### config.mk
export PLATFORM = ihp-sg13g2
export DESIGN_NAME = bcd2bin11
export DESIGN_NICKNAME = d
export VERILOG_FILES = /design/src/rtl/bcd2bin11.sv
export SDC_FILE = /design/constraint.sdc
export NUM_CORES = 1
export LEC_CHECK = 0
export BUFFER_PORTS_ARGS = -buffer_cell sg13g2_buf_2
export CAP_MARGIN = 40
export CORE_MARGIN = 20
export CORE_UTILIZATION = 48
export DETAILED_ROUTE_END_ITERATION = 8
export PLACE_DENSITY = 0.71
export SETUP_SLACK_MARGIN = 0.3
export SLEW_MARGIN = 10
export SYNTH_ARGS = -nofsm -noshare
export SYNTH_HDL_FRONTEND = slang
export SYNTH_SLANG_ARGS = --single-unit
export TNS_END_PERCENT = 5
### constraint.sdc
create_clock -name clk -period 1.3 [get_ports clk]
set_input_delay 0 -clock clk [delete_from_list [all_inputs] [get_ports clk]]
set_output_delay 0 -clock clk [all_outputs]
set_load 0.05 [all_outputs]
### src/rtl/bcd2bin11.sv
// bcd2bin11: 4-digit BCD to 11-bit binary by reverse double-dabble, 12-cycle start->done, start ignored while busy/done.
// Define BCD2BIN_RANGE_CHECK_EN to build the digit-legality and >2047 residual check that drives err.
module bcd2bin11 (
  input  logic        clk,
  input  logic        reset,
  input  logic        start,
  input  logic [3:0]  thousands,
  input  logic [3:0]  hundreds,
  input  logic [3:0]  tens,
  input  logic [3:0]  ones,
  output logic        busy,
  output logic        done,
  output logic [10:0] result,
  output logic        err
);

  localparam logic [1:0] IDLE  = 2'd0;
  localparam logic [1:0] SHIFT = 2'd1;
  localparam logic [1:0] DONE  = 2'd2;

  logic [1:0]  state;
  logic [3:0]  cnt;
  logic [15:0] bcd_reg;
  logic [10:0] bin_reg;
  logic [15:0] bcd_sh;
  logic [15:0] bcd_nx;
  logic [10:0] bin_nx;
  logic        last_shift;

  assign busy       = (state == SHIFT);
  assign last_shift = (state == SHIFT) && (cnt == 4'd10);

  always_comb begin
    bcd_sh = {1'b0, bcd_reg[15:1]};
    bin_nx = {bcd_reg[0], bin_reg[10:1]};
    bcd_nx = bcd_sh;
    // A digit that received the upper digit's LSB holds 8+x; subtracting 3 restores 5+x.
    for (int i = 0; i < 4; i++) begin
      if (bcd_sh[4*i +: 4] >= 4'd8)
        bcd_nx[4*i +: 4] = bcd_sh[4*i +: 4] - 4'd3;
    end
  end

  always_ff @(posedge clk) begin
    if (reset) begin
      state   <= IDLE;
      cnt     <= 4'd0;
      bcd_reg <= 16'd0;
      bin_reg <= 11'd0;
      result  <= 11'd0;
      done    <= 1'b0;
    end else begin
      done <= 1'b0;
      case (state)
        IDLE: begin
          if (start) begin
            bcd_reg <= {thousands, hundreds, tens, ones};
            bin_reg <= 11'd0;
            cnt     <= 4'd0;
            state   <= SHIFT;
          end
        end
        SHIFT: begin
          bcd_reg <= bcd_nx;
          bin_reg <= bin_nx;
          cnt     <= cnt + 4'd1;
          if (last_shift) begin
            result <= bin_nx;
            done   <= 1'b1;
            state  <= DONE;
          end
        end
        DONE:    state <= IDLE;
        default: state <= IDLE;
      endcase
    end
  end

`ifdef BCD2BIN_RANGE_CHECK_EN
  logic bad_digit;

  always_ff @(posedge clk) begin
    if (reset) begin
      bad_digit <= 1'b0;
      err       <= 1'b0;
    end else begin
      if (state == IDLE && start)
        bad_digit <= (thousands > 4'd9) || (hundreds > 4'd9) ||
                     (tens > 4'd9) || (ones > 4'd9);
      // Anything left in the BCD register after 11 shifts is the part above 2047.
      if (last_shift)
        err <= bad_digit || (bcd_nx != 16'd0);
    end
  end
`else
  assign err = 1'b0;
`endif

endmodule

* Yosys cells after proc, flatten, opt, wreduce, memory -nomap -nowiden *
Cells that the tools add are included.

word-level totals
  output and inout port bits = 14
  logic and storage cells = 38
  bits of input ports = 19
  register bits = 45

operators by class
  bitwise gates (word level) = 1
  add/subtract/negate cells = 4
  mux-type cells = 13
  equal/unequal tests = 4
  order comparisons = 3
  reduce and logical (&&, ||, !) cells = 7

operators with widths
  kind                                                       count
  one-hot mux 16 bit (2 select lines)                        1
  one-hot mux 11 bit (2 select lines)                        1
  two-way mux 16 bit                                         1
  two-way mux 4 bit                                          4
  greater-or-equal comparator 4 bit (second input constant)  3
  subtractor 4 x 2 -> 4 bit (second input constant)          3
  two-way mux 11 bit                                         1
  one-hot mux 4 bit (2 select lines)                         1
  AND reduction 2 bit                                        3
  adder 4 x 1 -> 4 bit (second input constant)               1
  equality test 4 bit (second input constant)                1
  two-way mux 2 bit                                          2
  one-hot mux 2 bit (2 select lines)                         1
  equality test 2 x 1 -> 1 bit (second input constant)       1
  zero test 2 bit                                            1
  inequality test 2 x 1 -> 1 bit (second input constant)     1
  inequality test 2 bit (second input constant)              1
  nonzero test 2 bit                                         1
  OR reduction 2 bit                                         1
  logical AND 1 bit                                          1
  two-way mux 1 bit                                          1
  inverter 1 bit                                             1

* Logic depth before layout (Yosys ltp) *
Gate-level depths: netlist of run 1.

  depth in word-level cells = 4
  mapped depth = 8
  mapped depth without buffers = 5

* Least setup slack after synthesis of run 1 *
OpenSTA, ideal clock, no wires.

  kind = register -> register
  start point = register state[1]
  end point = register bin_reg[2]
  clock period less this slack = 1,010 ps
  buffers on the path = 3
  setup time = 122 ps
  data required time = 1,178 ps
  cell stages (with the launch flop) = 8
  arrival = 888 ps
  slack = 290 ps
  path through = dfrbpq_1 -> nand2b_2 -> buf_8 -> inv_8 -> buf_2 -> buf_2 -> a22oi_1 -> nor2_1

on the way
  word-level cells in the longest chain between the ends = 3
  elaborated cells between the ends (all ways) = 6
  those cells by class = 2 x eq/ne; 1 x mux; 3 x reduce/logical

RTL lines
  element                         RTL line  text
  start, declared                 21        logic [1:0] state;
  start signal, assigned          46        state <= IDLE;
  start signal, assigned          60        state <= SHIFT;
  start signal, assigned          70        state <= DONE;
  equality test 2 x 1 -> 1 bit *  --
  named net busy                  11        output logic busy,
  nonzero test 2 bit (no line)    --
  AND reduction 2 bit (no line)   --
  end signal, assigned            65        bin_reg <= bin_nx;
  end, declared                   24        logic [10:0] bin_reg;

The timed path passes the listed nets; every way through them passes the cells marked *.
A chain may end at the register's enable or synchronous reset.

* Worst setup path after layout of run 1 *
  start point = register cnt[1]
  end point = register result[7]

on the way
  word-level cells in the longest chain between the ends = 3

RTL lines
  element                        RTL line  text
  start, declared                22        logic [3:0] cnt;
  start signal, assigned         66        cnt <= cnt + 4'd1;
  equality test 4 bit            31        assign last_shift = (state == SHIFT) && (cnt == 4'd10);
  logical AND 1 bit              31
  AND reduction 2 bit (no line)  --
  end signal, assigned           68        result <= bin_nx;
  end, declared                  13        output logic [10:0] result,

Every way passes these cells.

==> results of run 1 <==
==> path summary, 6_finish.rpt <==
kind / to / from / cells past startpoint / slack, ns
max reg2reg: result[7]$_SDFFE_PP0P_ / cnt[1]$_SDFFE_PP0P_ / 6 / 0.31
max: result[7]$_SDFFE_PP0P_ / cnt[1]$_SDFFE_PP0P_ / 6 / 0.31
min: bcd_reg[5]$_SDFFE_PP0P_ / tens[1] / 4 / 0.04
min reg2reg: result[3]$_SDFFE_PP0P_ / result[3]$_SDFFE_PP0P_ / 2 / 0.30
==> metal layers <==
| layer | global-route usage (%) | up-vias | share of wire, % |
|---|---|---|---|
| Metal3 | 9.43 | 40 | 44 |
| Metal1 | - | 1021 | - |
| Metal5 | 0 | - | 0 |
| Metal2 | 13.9 | 834 | 53 |
| Metal4 | 0 | 0 | 3.1 |
==> layout by cell type, fill, tap and decap left out <==
| master | instances |
|---|---|
| sg13g2_a21o_1 | 4 |
| sg13g2_dlygate4sd3_1 | 3 |
| sg13g2_nand3_1 | 3 |
| sg13g2_nand4_1 | 3 |
| sg13g2_xor2_1 | 3 |
| sg13g2_buf_8 | 2 |
| sg13g2_buf_1 | 16 |
| sg13g2_nand2b_1 | 5 |
| sg13g2_inv_8 | 1 |
| sg13g2_dfrbpq_1 | 42 |
| sg13g2_nor2b_1 | 1 |
| sg13g2_tielo | 1 |
| sg13g2_a21oi_1 | 20 |
| sg13g2_nor3_1 | 8 |
| sg13g2_nand2b_2 | 1 |
| sg13g2_and4_2 | 1 |
| sg13g2_nor2b_2 | 1 |
| sg13g2_or2_1 | 1 |
| sg13g2_or3_1 | 4 |
| sg13g2_buf_2 | 40 |
| sg13g2_nor2_1 | 44 |
| sg13g2_nand2_1 | 35 |
| sg13g2_o21ai_1 | 4 |
| sg13g2_inv_1 | 8 |
| sg13g2_a22oi_1 | 16 |
| sg13g2_nand3b_1 | 8 |
| sg13g2_tiehi | 44 |
| sg13g2_mux2_1 | 6 |
| sg13g2_a221oi_1 | 3 |
| sg13g2_dfrbpq_2 | 2 |
| sg13g2_or2_2 | 1 |
| sg13g2_xnor2_1 | 4 |
| sg13g2_buf_4 | 13 |
==> synthesized netlist by cell type <==
| cell | instances | share of area, % |
|---|---|---|
| sg13g2_inv_8 | 1 | 0.45 |
| sg13g2_mux2_1 | 6 | 2.7 |
| sg13g2_a22oi_1 | 16 | 4.3 |
| sg13g2_a221oi_1 | 3 | 1.1 |
| sg13g2_xnor2_1 | 4 | 1.4 |
| sg13g2_buf_1 | 10 | 1.8 |
| sg13g2_nand2b_2 | 1 | 0.36 |
| sg13g2_nand3b_1 | 8 | 2.5 |
| sg13g2_tielo | 1 | 0.18 |
| sg13g2_nor3_1 | 8 | 1.8 |
| sg13g2_buf_4 | 2 | 0.71 |
| sg13g2_nand4_1 | 3 | 0.80 |
| sg13g2_dfrbpq_1 | 44 | 53 |
| sg13g2_o21ai_1 | 4 | 0.89 |
| sg13g2_inv_1 | 4 | 0.54 |
| sg13g2_buf_2 | 5 | 1.1 |
| sg13g2_nand2b_1 | 5 | 1.1 |
| sg13g2_nand3_1 | 3 | 0.67 |
| sg13g2_nor2b_1 | 2 | 0.45 |
| sg13g2_a21o_1 | 4 | 1.2 |
| sg13g2_nand2_1 | 35 | 6.2 |
| sg13g2_nor2_1 | 44 | 7.8 |
| sg13g2_and4_1 | 1 | 0.36 |
| sg13g2_buf_8 | 2 | 1.2 |
| sg13g2_tiehi | 1 | 0.18 |
| sg13g2_or2_1 | 2 | 0.45 |
| sg13g2_xor2_1 | 3 | 1.1 |
| sg13g2_or3_1 | 4 | 1.2 |
| sg13g2_a21oi_1 | 20 | 4.5 |
==> power by group through the flow <==
stage | Combinational, mW | Clock, mW | Sequential (mW)
after floorplan | 0.159 | 0 | 1.93
after global routing | 0.251 | 0.640 | 1.91
after detailed placement | 0.203 | 0 | 1.93
final | 0.223 | 0.575 | 1.91
after global placement | 0.203 | 0 | 1.93
after CTS | 0.213 | 0.588 | 1.91
==> cell families (layout without fill, tap and decap cells) <==
family                    after synthesis  in the layout  synth area share, %
and+or+nand+nor                       116            116                 23.8
AOI/OAI and AO/OA                      47             47                 11.9
DFF                                    44             44                 53.0
buffers and inverters                  24             83                 5.75
xor gates and xnor gates                7              7                 2.50
muxes                                   6              6                 2.68
other                                   2             45                0.357
==> timing repair <==
item                                   in CTS  in global routing
setup buffers                               1                  5
pin swaps                                   1                  2
hold buffers                                3                  0
gates resized for setup                    12                  6
endpoints found under the hold margin       3                  0
setup endpoints to repair                  34                 24
==> area by class of cell <==
class | instances | area, µm²
tie cells | 45 | 327
inverters | 5 | 39.9
flip-flops and latches | 44 | 2160
clock inverters | 4 | 21.8
multi-input cells | 176 | 1670
clock buffers | 9 | 131
fillers | 439 | 2990
repair buffers | 65 | 633
==> worst register-to-register path, stage delays in order, from the launching register on <==
cell and delay [ns]:
sg13g2_dfrbpq_2 0.21, sg13g2_nor2b_2 0.15, sg13g2_nand4_1 0.15, sg13g2_buf_2 0.12, sg13g2_buf_1 0.11, sg13g2_nand2_1 0.06
sg13g2_a21oi_1 0.07
==> results by stage, run 1 <==
Power and ir drop:
- The leakage power is 206 nW.
- The fraction of power consumed by the clock network is between 20% and 30%.
- The power share of the combinational group is slightly above 8%.
- The worst-case vdd ir drop is roughly 4.2 mV.
- In this run, flip-flops and latches consume a little over two thirds of the power.
- The completed layout was analyzed and its total power is between 2 and 3 mW.
- The net switching share of the total power is about 17%.
- The internal portion of the total power is about 2.2 mW.
- In this run the power density over the cells is 544 nW/µm².
- In this run the power spent charging and discharging nets is 0.460 mW.

CTS:
- Clock-pin slew was measured on the worst setup and hold paths at about 0.050 ns.
- The longest clock path from root to sink contains 2 buffers.
- The clock latency on the worst-skew pair is between 0.2 and 0.25 ns.
- The TritonCTS clock tree is built.
- The tree is rooted in a sg13g2_buf_4.
- The clock drives between 40 and 50 sinks.
- The H-tree was split into 3 levels.
- The clock buffer count from CTS is 9.

Floorplan:
- The die covers 17400 µm².
- The placement row count is 23.
- From bottom edge to top edge, the die measures 132 µm.
- The number of ports placed on the die boundary is 33.
- For this configuration, the core starts out at a cell density of a little over 50%.
- The width of the chip is approximately 130 µm.
- The total area inside the core boundary comes to approximately 8000 µm².
- The number of tapcells is 0.

Detailed routing:
- The detailed router put a total of ~3.8 mm of wire on Metal2.
- The count of antenna-violating nets left after detailed routing is 0.
- For this block, the routed nets add up to 7.12 mm of wire.
- The initial detailed-routing violation count is 98.
- After detailed routing, the number of remaining DRC violations is 0.
- After detailed routing, the Metal4 layer carries between 200 and 250 µm of wire.
- In the routed layout, each cell is associated on average with a via count of between 5 and 6.
- After detailed routing, the average wire length per cell comes to roughly 20 µm.
- After detailed routing, the Metal3 layer carries 3.11 mm of wire.
- The number of vias after detailed routing is ~1900.
- The total iterations of the first detailed-routing run is 4.

Timing:
- The final number of hold-violating endpoints is 0.
- The count of final setup violators is 0.
- Clock skew on the completed layout was measured at 0.00617 ns.
- The final number of max-transition violations is 0.
- The max-fanout violation count is 0.
- The routed design could run at a clock period as short as roughly 0.99 ns.
- At the pin with the least slew margin, the transition time is between 0.15 and 0.2 ns.
- The worst max-slew margin expressed relative to the limit is 93.2%.
- Across all hold checks on the routed design, the worst slack comes to 0.0352 ns.
- Derived from the worst setup path, the maximum achievable clock frequency is 1.01 GHz.
- The final worst-path cycle share is between 70% and 80%.
- Setup repair after global routing could not meet its margin everywhere.
- Setup slack on the critical path of the routed design comes to 0.308 ns.
- Adding up every negative setup slack in the final design gives 0 ns.

Final layout:
- The proportion of layout cells with a drive suffix above 1 is ~18%.
- The final standard cell utilization of the core is between 60% and 70%.
- The growth of design area from synthesis to finish is 22.5%.
- The net total in the final layout is 365.
- After the flow finishes, the layout carries non-filler instances totaling approximately 350.
- The number of antenna diodes in the final layout is 0.
- The register with the most flip-flops in the layout has 16 of them.
- The final standard cell area without fillers is about 5000 µm².

Yosys:
- The synthesized area is 4070 µm².
- A synthesized cell averages approximately 17 µm².
- The post-synthesis sequential element count is 44.
- The yosys synthesis warning count is 1.
- The distinct cell type count after synthesis is 29.
- The fraction of the yosys area taken by sequential cells is 53.0%.
- The cell count after synthesis came out at ~250.

Worst setup path:
- STA classifies the critical path startpoint as a register.
- At the worst endpoint, the arrival time is about 1.1 ns.
- Data on the critical path is required at its endpoint by ~1.4 ns.
- The slowest stage cell on the critical path is sg13g2_dfrbpq_2.
- The critical-path maximum fanout is 5.
- The signal on the critical path passes through nor2b_2 > nand4_1 > buf_2 > buf_1 > nand2_1 > a21oi_1.
- Broken down by cell family, the worst path's largest delay share belongs to simple AND/OR/NAND/NOR gates.
- The endpoint kind of the worst setup timing path is a register.
- The delay of the slowest cell on the worst path is 0.21 ns.
- The critical path is of the register to register type.
- Together, buffers and inverters on the worst path number 2.

Global routing:
- Global routing used 5.70% of the available tracks.
- The number of global-route vias before repair came to between 1500 and 2000.
- Entering global routing, the biggest net connects 9 pins.
- The total overflow left after global routing is 0.
- The wire length of the first global-routing pass is about 11 mm.
- The number of antenna violations at the first check in global routing is 0.

Run:
- Max-cap violations in this run came to 0.

Place:
- The wire-length estimate of the detail-placed layout is 5.25 mm.
- The port buffer count is 31.
- Including well taps, the total number of placed cells is ~330.
- Timing analysis after detailed placement gives a worst setup slack of around 0.19 ns.
- The placed instances occupy a cell area of ~4700 µm².
- At the end of routability-driven placement, the weighted congestion stood at between 0.4 and 0.5.

Run status:
- The flow ran to the end, and the final reports show no timing, DRC or antenna violations.

Worst hold path:
- The min-delay analysis places its worst path in the category input pin to register.
(Power assumes the default switching activity.)
==> run 2, diff against run 1 <==
Settings changed: ABC_AREA set to 1, PLACE_DENSITY 0.71 to 0.74.
Clock period 1.3 ns to 0.9 ns, I/O delays scaled along.
==> run 2 against run 1 <==
  * Non-clock buffer count is 15 higher
  * Sequential power is 45% higher
  * Clock power increased by 43%
  * Cell count up 3.4%
  * Sequential share of layout area fell by 1.8 points
  * Fmax is 13% higher
  * Largest cell class unchanged
  * Synthesized cell count down 2.8%
  * Design area rose by 4.4%
  * Die area down 4.2%
  * Global-route usage grew 0.78 points
  * Hold slack worse by 0.017 ns
  * Core utilization is 7.9 points higher
==> results by stage, run 2 <==
Worst setup path:
- In this run the worst path has a maximum fanout of 4.
- The critical path launch point type is a register.
- Across all register-to-register paths, the minimum setup slack is 0.02 ns.
- The number of cells on the worst reg-to-reg path is 7.
- The type of the worst setup path is register to register.
- The critical register-to-register path endpoint is state[1]$_SDFFE_PP0P_.
- At the worst endpoint, the arrival time is just under 1 ns.
- The start of the worst register-to-register path is cnt[3]$_SDFFE_PP0P_.
- The end point of the critical path is state[1]$_SDFFE_PP0P_.
- The endpoint kind of the worst setup timing path is a register.
- The most critical setup path has its startpoint at cnt[3]$_SDFFE_PP0P_.
- At the worst endpoint, the required time is around 1.0 ns.

Floorplan:
- The full die area is roughly 17000 µm².
- For this configuration, the core starts out at a cell density of about half.
- The initialized floorplan defines 22 standard-cell rows.
- The die is 129 µm wide.
- Measured along the y axis, the die boundary spans approximately 130 µm.
- The number of tapcells is 0.
- Pin placement for this block handled 33 I/O pins.
- The placeable core area is ~7400 µm².

Detailed routing:
- Once detail routing completed, the nets flagged for antenna violations numbered 0.
- Dividing the detail-routed wire length by the instance count gives around 21 µm.
- The routed wire length on Metal3 is 3.04 mm.
- The wire length on Metal2 is ~4.2 mm.
- Dividing the detail-routed via count by the number of cells gives ~5.3.
- After detailed routing, the Metal4 layer carries between 200 and 250 µm of wire.
- For this block, the routed nets add up to ~7.5 mm of wire.
- The final routed DRC violation total is 0.
- The total iterations of the first detailed-routing run is 4.
- The final route contains 1900 vias.
- The initial detailed-routing violation count is 77.

Power and ir drop:
- The worst-case vdd ir drop is between 5 and 6 mV.
- Dividing total power by cell area gives a power density of roughly 760 nW/µm².
- Summed over all cells, the static leakage comes to 171 nW.

Timing:
- The worst pin sits at a relative slew slack of between 90% and 100%.
- The max-fanout violation count is 0.
- The final number of max-transition violations is 0.
- Static timing analysis puts the maximum clock frequency at between 1 and 1.5 GHz.
- The final number of hold-violating endpoints came to 0.
- The final worst-path cycle share is ~100%.
- The worst path meets setup with 0.0231 ns of slack.
- The post-route minimum period is 0.877 ns.
- For the final routed database, the setup TNS stands at 0 ns.
- Setup repair after global routing could not meet its margin everywhere.
- On the final layout, the worst hold slack is ~0.018 ns.
- The worst clock skew is approximately 0.0065 ns.
- Setup violations remaining at the end of the flow were counted as 0.
- For the pin with the worst max-slew slack, the measured transition is about 0.19 ns.

CTS:
- TritonCTS built the clock tree.
- The tree is rooted in a sg13g2_buf_4.
- The H-tree depth reported by CTS is 3.
- The clock latency on the worst-skew pair is about 0.23 ns.
- The clock transition at the registers of the reported paths is 0.05 ns.
- The clock sink count is 44.
- In this run the deepest clock path goes through 2 buffers.
- The clock buffer count from CTS is 9.

Yosys:
- By area the synthesized netlist is led by sg13g2_dfrbpq_1 56%, sg13g2_o21ai_1 8.1%, sg13g2_a21oi_1 7.6%, sg13g2_nand2_1 4.7%, sg13g2_a22oi_1 4.0%.
- Sorting the synthesized cells by how often they occur yields 44 x sg13g2_dfrbpq_1, 34 x sg13g2_o21ai_1, 32 x sg13g2_a21oi_1.
- The fraction of the yosys area taken by sequential cells is a little under three fifths.
- The distinct cell type count after synthesis is 25.
- Counting every instance in the synthesized netlist gives about 240.
- The dominant cell type by area after synthesis is sg13g2_dfrbpq_1.
- A synthesized cell averages 16.0 µm².
- The share of the synthesized area in the top cell type is between 50 and 60%.
- The synthesized area is ~3800 µm².
- In the synthesized netlist the dominant register cell turns out to be sg13g2_dfrbpq_1.
- For this run, the number of Yosys warnings is 1.
- In this run, synthesis produced a sequential element count of 44.
- In the post-synthesis netlist, the cell with the most instances is sg13g2_dfrbpq_1.

Final layout:
- In the final layout, the multi-input gates occupy about 1400 µm².
- In the layout the commonest cells are 44 x sg13g2_tiehi, 41 x sg13g2_dfrbpq_1, 34 x sg13g2_o21ai_1.
- Fill cells in the final layout number between 300 and 400.
- Leaving out fill and tap cells, the most frequent cell in the layout is sg13g2_tiehi.
- The non-filler instance count after layout is 360.
- The register with the most flip-flops in the layout has 16 of them.
- The sequential standard cell area is 2160 µm².
- The antenna cell count is 0.
- At the end of the flow, the number of nets in the layout was about 380.
- From synthesis to final layout, the design area changed by 35.9%.
- The proportion of layout cells with a drive suffix above 1 is ~23%.

Worst hold path:
- The class of the tightest hold or removal check is input pin to register.
- The cell depth of the worst hold path is 3.

Global routing:
- The first global-routing pass estimated between 10 and 15 mm of wire.
- The overall track demand over capacity in global routing is approximately 6.5%.
- The number of global-route vias before repair is 2019.
- The sum of overflow across all layers after global routing is 0.
- Entering global routing, the biggest net connects 9 pins.
- The number of antenna violations at the first check in global routing was 0.

Place:
- Detailed placement ended at an HPWL of 5.15 mm.
- OpenSTA, run right after detailed placement, puts the worst setup slack at about 0.025 ns.
- After detailed placement, the design holds a cell count of 325.
- In this run the tool buffered the top-level ports with 31 buffer cells.
- The congestion estimate from routability-driven global placement came to just under 0.5.

Run:
- The number of max-capacitance violations reported is 0.

Run status:
- The run finished with clean final reports.
-- run 2: metal layers --
metal	up-vias	track usage (%)	share of wire (%)
Metal2	838	16.7	56
Metal5	-	0	0
Metal3	34	9.81	41
Metal4	0	0.228	3.2
Metal1	1028	-	-
-- run 2: report_power, final --
group	switching (mW)	internal, mW
clock	0.444	0.381
combinational	0.195	0.168
sequential	0.0426	2.72
total	0.682	3.26
-- run 2: area by class of cell --
class,count,area share (%)
sequential,44,41.5
multi-input combinational,150,26.8
timing repair buffer,80,19.2
tie,45,6.28
inverter,28,3.21
clock buffer,9,2.51
clock inverter,4,0.418
-- run 2: repair_timing --
item / 4_1_cts / 5_1_grt
hold buffers: 8 / 0
setup buffers: 8 / 6
pin swaps: 3 / 13
resized for setup: 21 / 29
endpoints found under the hold margin: 11 / 0
setup endpoints to repair: 45 / 55
-- run 2: through the flow --
step | power, mW | area [µm²] | utilization [%]
2_1_floorplan | 2.98 | 4170 | -
6_report | 3.95 | 5200 | 70.5
4_1_cts | 3.94 | 5010 | 67.8
3_3_place_gp | 3.07 | 4550 | 61.6
5_1_grt | 4.10 | 5200 | 70.5
3_5_place_dp | 3.08 | 4550 | 61.6
-- run 2: cells by family (layout without fill, tap and decap cells) --
kind of cell | count (synthesis) | in the layout | synth area share (%)
flip-flops | 44 | 44 | 56.3
other | 2 | 45 | 0.379
AND/OR/NAND/NOR | 66 | 66 | 14.1
buffers and inverters | 43 | 121 | 8.06
AO/OA/AOI/OAI | 80 | 80 | 19.6
XOR/XNOR | 4 | 4 | 1.52
-- run 2: worst max-delay path, stage by stage, from the launching register on --
cell             delay [ns]
sg13g2_dfrbpq_2        0.20
sg13g2_inv_1           0.06
sg13g2_nor3_2          0.11
sg13g2_nand2_2         0.12
sg13g2_buf_1           0.09
sg13g2_buf_1           0.06
sg13g2_buf_1           0.07
sg13g2_nor2_1          0.04
-- run 2: worst min-delay path by stage --
stage / end / slack (ns) / from
6_report: bcd_reg[1]$_SDFFE_PP0P_ / 0.02 / ones[1]
5_1_grt: bcd_reg[7]$_SDFFE_PP0P_ / 0.01 / reset
4_1_cts: bcd_reg[11]$_SDFFE_PP0P_ / 0.005 / reset
3_5_place_dp: bcd_reg[12]$_SDFFE_PP0P_ / 0.18 / reset
3_3_place_gp: bcd_reg[12]$_SDFFE_PP0P_ / 0.18 / reset
2_1_floorplan: bcd_reg[0]$_SDFFE_PP0P_ / 0.11 / ones[0]
==> run 3, diff against run 2 <==
Settings changed: CORE_UTILIZATION 48 to 51, PLACE_DENSITY 0.74 to 0.78.
==> run 3 against run 2 <==
  * The flow now finishes with violations (setup timing)
  * Critical path depth unchanged
  * Clock power shrank 1%
  * Clock-buffer cell count did not move
  * Routed wire length down 4.7%
  * Design area down 2.1%
  * Clock skew barely moved
  * First-iteration DRC count up 51%
  * Largest cell class unchanged
  * Largest power group unchanged
==> results by stage, run 3 (synthesis results as in run 2) <==
Place:
- In this run the tool buffered the top-level ports with 31 buffer cells.
- Before CTS, the worst setup slack after placement is -0.000584 ns.
- Once detailed placement completed, the half-perimeter wirelength came to around 5.2 mm.
- The placer's final routability congestion estimate is 0.490.
- The placed cell area is 4480 µm².

Worst setup path:
- The critical register-to-register path endpoint is result[0]$_SDFFE_PP0P_.
- STA puts the critical path data required time at around 1.0 ns.
- The number of cells on the worst reg-to-reg path is 7.
- The critical path launch point type is a register.
- The endpoint kind of the worst setup timing path is a register.
- The signal arrival time at the worst endpoint is between 1 and 1.5 ns.
- The critical path is of the register to register type.
- The start of the worst register-to-register path is state[1]$_SDFFE_PP0P_.
- The slowest stage of the critical path is the sg13g2_dfrbpq_1 cell.
- The worst-case register-to-register setup slack is -0.06 ns.
- The signal on the critical path passes through inv_2 > nand2_2 > nor2_2 > nand2_2 > buf_2 > o21ai_1 > a21oi_1.
- In this run the worst path has a maximum fanout of 6.
- The worst setup path startpoint is state[1]$_SDFFE_PP0P_.
- For this run, the slowest stage of the critical path takes around 0.19 ns.
- The most numerous cell on the critical path is sg13g2_nand2_2.

Power and ir drop:
- The worst-case vdd ir drop is between 8 and 9 mV.
- The power share of the combinational group is roughly a tenth.
- In this run the static leakage power is 168 nW.
- The clock network is responsible for 20.7% of the overall power.
- Overall power consumption after layout is estimated at 3.94 mW.
- The internal power is 3.27 mW.
- The net switching share of the total power is between 10% and 20%.
- For this design the ratio of total power to cell area is roughly 770 nW/µm².
- The analysis attributes to net switching a power of ~0.67 mW.
- The power share of the sequential group is a little over two thirds.

Final layout:
- The register with the most flip-flops in the layout has 16 of them.
- The post-route netlist has between 20% and 30% of its cells at a drive strength greater than 1.
- For this run, the post-layout net count is between 300 and 400.
- The number of antenna diodes in the final layout is 0.
- The final-layout fill cell count is roughly 320.
- Leaving out fill and tap cells, the most frequent cell in the layout is sg13g2_tiehi.
- The sequential cells in the finished layout cover a total of roughly 2200 µm².
- The top cell types in the final layout, fill and taps aside, are 44 x sg13g2_tiehi, 43 x sg13g2_dfrbpq_1, 34 x sg13g2_o21ai_1, 34 x sg13g2_buf_2, 29 x sg13g2_inv_1.
- From synthesis to final layout, the design area changed by 33.1%.
- The area of the multi-input gates is approximately 1400 µm².
- Once layout is done, the placed cells without fillers occupy between 5000 and 6000 µm².

CTS:
- TritonCTS built the clock tree.
- The clock net in this run drives a total of 44 sinks.
- The CTS root buffer is sg13g2_buf_4.
- The number of clock buffers added by TritonCTS is 9.
- After clock tree synthesis, the clock-pin slew on the worst setup and hold paths is around 0.05 ns.
- The clock tree synthesis step divided the H-tree into 3 levels.
- The number of buffers on the longest clock path is 2.
- The clock reaches the later pin of the worst-skew pair after 0.23 ns.

Worst hold path:
- Counting instances, the worst hold path has a depth of 4.
- The tightest min-delay check is of the input pin to register type.
- The beginning of the worst hold path is ones[3].
- For hold timing, the worst endpoint is bcd_reg[3]$_SDFFE_PP0P_.

Floorplan:
- The number of ports placed on the die boundary is 33.
- Row generation in the floorplan step produced 22 rows.
- The width of the chip is between 100 and 150 µm.
- The vertical die dimension is 127 µm.
- The die covers between 15000 and 20000 µm².
- For this floorplan the total number of well-tap instances is 0.
- The initial standard-cell utilization of the core is around 53%.
- The total area inside the core boundary comes to about 7200 µm².

Global routing:
- The overall track demand over capacity in global routing is 6.48%.
- The pin count of the biggest net entering global routing is 9.
- The number of global-route vias before repair is between 1500 and 2000.
- The sum of overflow across all layers after global routing is 0.
- The number of antenna violations at the first check in global routing came to 0.
- The first global-routing pass estimated 11.4 mm of wire.

Timing:
- The post-route minimum period is between 0.9 and 1 ns.
- The max-fanout violation count is 0.
- Setup violations remaining at the end of the flow were counted as 15.
- For the pin with the worst max-slew slack, the measured transition is around 0.16 ns.
- The final number of max-transition violations is 0.
- Setup repair after global routing could not meet its margin everywhere.
- The hold slack is 0.0176 ns.
- The worst pin sits at a relative slew slack of between 90 and 100%.
- The worst clock skew is ~0.006 ns.
- The final number of hold-violating endpoints came to 0.
- The top achievable clock speed is 1.04 GHz.
- The final worst-path cycle share is 106%.
- After layout, the worst setup slack is -0.0577 ns.

Detailed routing:
- The average vias per placed instance is 5.39.
- After detailed routing, the number of remaining DRC violations is 0.
- In this run, the number of DRC markers left after iteration 0 of detailed routing was between 100 and 150.
- Summing over every cut layer, the via total after detailed routing is between 1500 and 2000.
- The total iterations of the first detailed-routing run is 4.
- The routed design has a little over 7 mm of wire.
- The detail route stage leaves a number of antenna-violating nets equal to 0.
- The final routed wire length divided by cell count is just over 20 µm.

Run:
- The number of max-capacitance violations reported is 0.

Run status:
- The final reports fail on setup timing.
- The flow ran to the end, but the final reports show violations.
[run 3: cell types whose count changed in the layout (fill, tap and decap cells not counted), moves of 2 or more]
cell,delta
sg13g2_buf_2,+3
sg13g2_dfrbpq_2,-2
sg13g2_buf_1,-7
sg13g2_buf_16,+2
sg13g2_dlygate4sd3_1,-2
sg13g2_buf_8,-2
sg13g2_buf_4,-6
sg13g2_dfrbpq_1,+2
[run 3: power groups by stage]
stage	Combinational, mW	Clock (mW)	Sequential, mW
4_1_cts	0.352	0.835	2.76
5_1_grt	0.402	0.900	2.76
6_report	0.365	0.816	2.76
3_3_place_gp	0.264	0	2.79
3_5_place_dp	0.268	0	2.79
2_1_floorplan	0.203	0	2.78
[run 3: area by class of cell]
cell class / instances / share of cell area, %
flip-flops and latches: 44 / 42.3
repair buffers: 68 / 17.7
clock inverters: 4 / 0.427
tie cells: 45 / 6.41
clock buffers: 9 / 2.56
multi-input cells: 150 / 27.4
inverters: 28 / 3.17
[run 3: worst max path at each step]
stage	depth (start not counted)	to	slack (ns)
3_5_place_dp	6	bcd_reg[11]$_SDFFE_PP0P_	-0.0006
5_1_grt	7	result[0]$_SDFFE_PP0P_	-0.11
6_report	7	result[0]$_SDFFE_PP0P_	-0.06
4_1_cts	7	result[0]$_SDFFE_PP0P_	-0.007
3_3_place_gp	6	bcd_reg[7]$_SDFFE_PP0P_	0.03
2_1_floorplan	6	result[10]$_SDFFE_PP0P_	0.14
[run 3: through the flow]
step / TNS, ns / util (%) / cells
after global routing: -1.52 / 70.9 / 348
after CTS: -0.00730 / 69.9 / 346
after floorplan: 0 / - / 282
after global placement: 0 / 62.4 / 324
after detailed placement: -0.000584 / 62.4 / 324
final: -0.343 / 70.9 / 348
[run 3: routing by layer]
| layer | routed length, µm | part of all wire, % | global-route usage [%] | vias up |
|---|---|---|---|---|
| Metal1 | - | - | - | 1002 |
| Metal2 | 3930 | 55 | 18.0 | 817 |
| Metal3 | 2820 | 39 | 8.95 | 56 |
| Metal4 | 372 | 5.2 | 0.179 | 2 |
| Metal5 | 13 | 0.18 | 0 | - |
[run 3: critical path, delay by kind of cell, from the launching register on]
kind,cells,cell delay [ns]
compound gates,2,0.16
buf+inv,2,0.17
flops,1,0.19
simple gates,3,0.31
[run 3: what timing repair did]
item	4_1_cts	5_1_grt
gates resized for setup	37	9
pin swaps	42	24
hold endpoints to repair	8	1
setup buffers	4	1
hold buffers	5	1
endpoints found under the setup margin	45	51
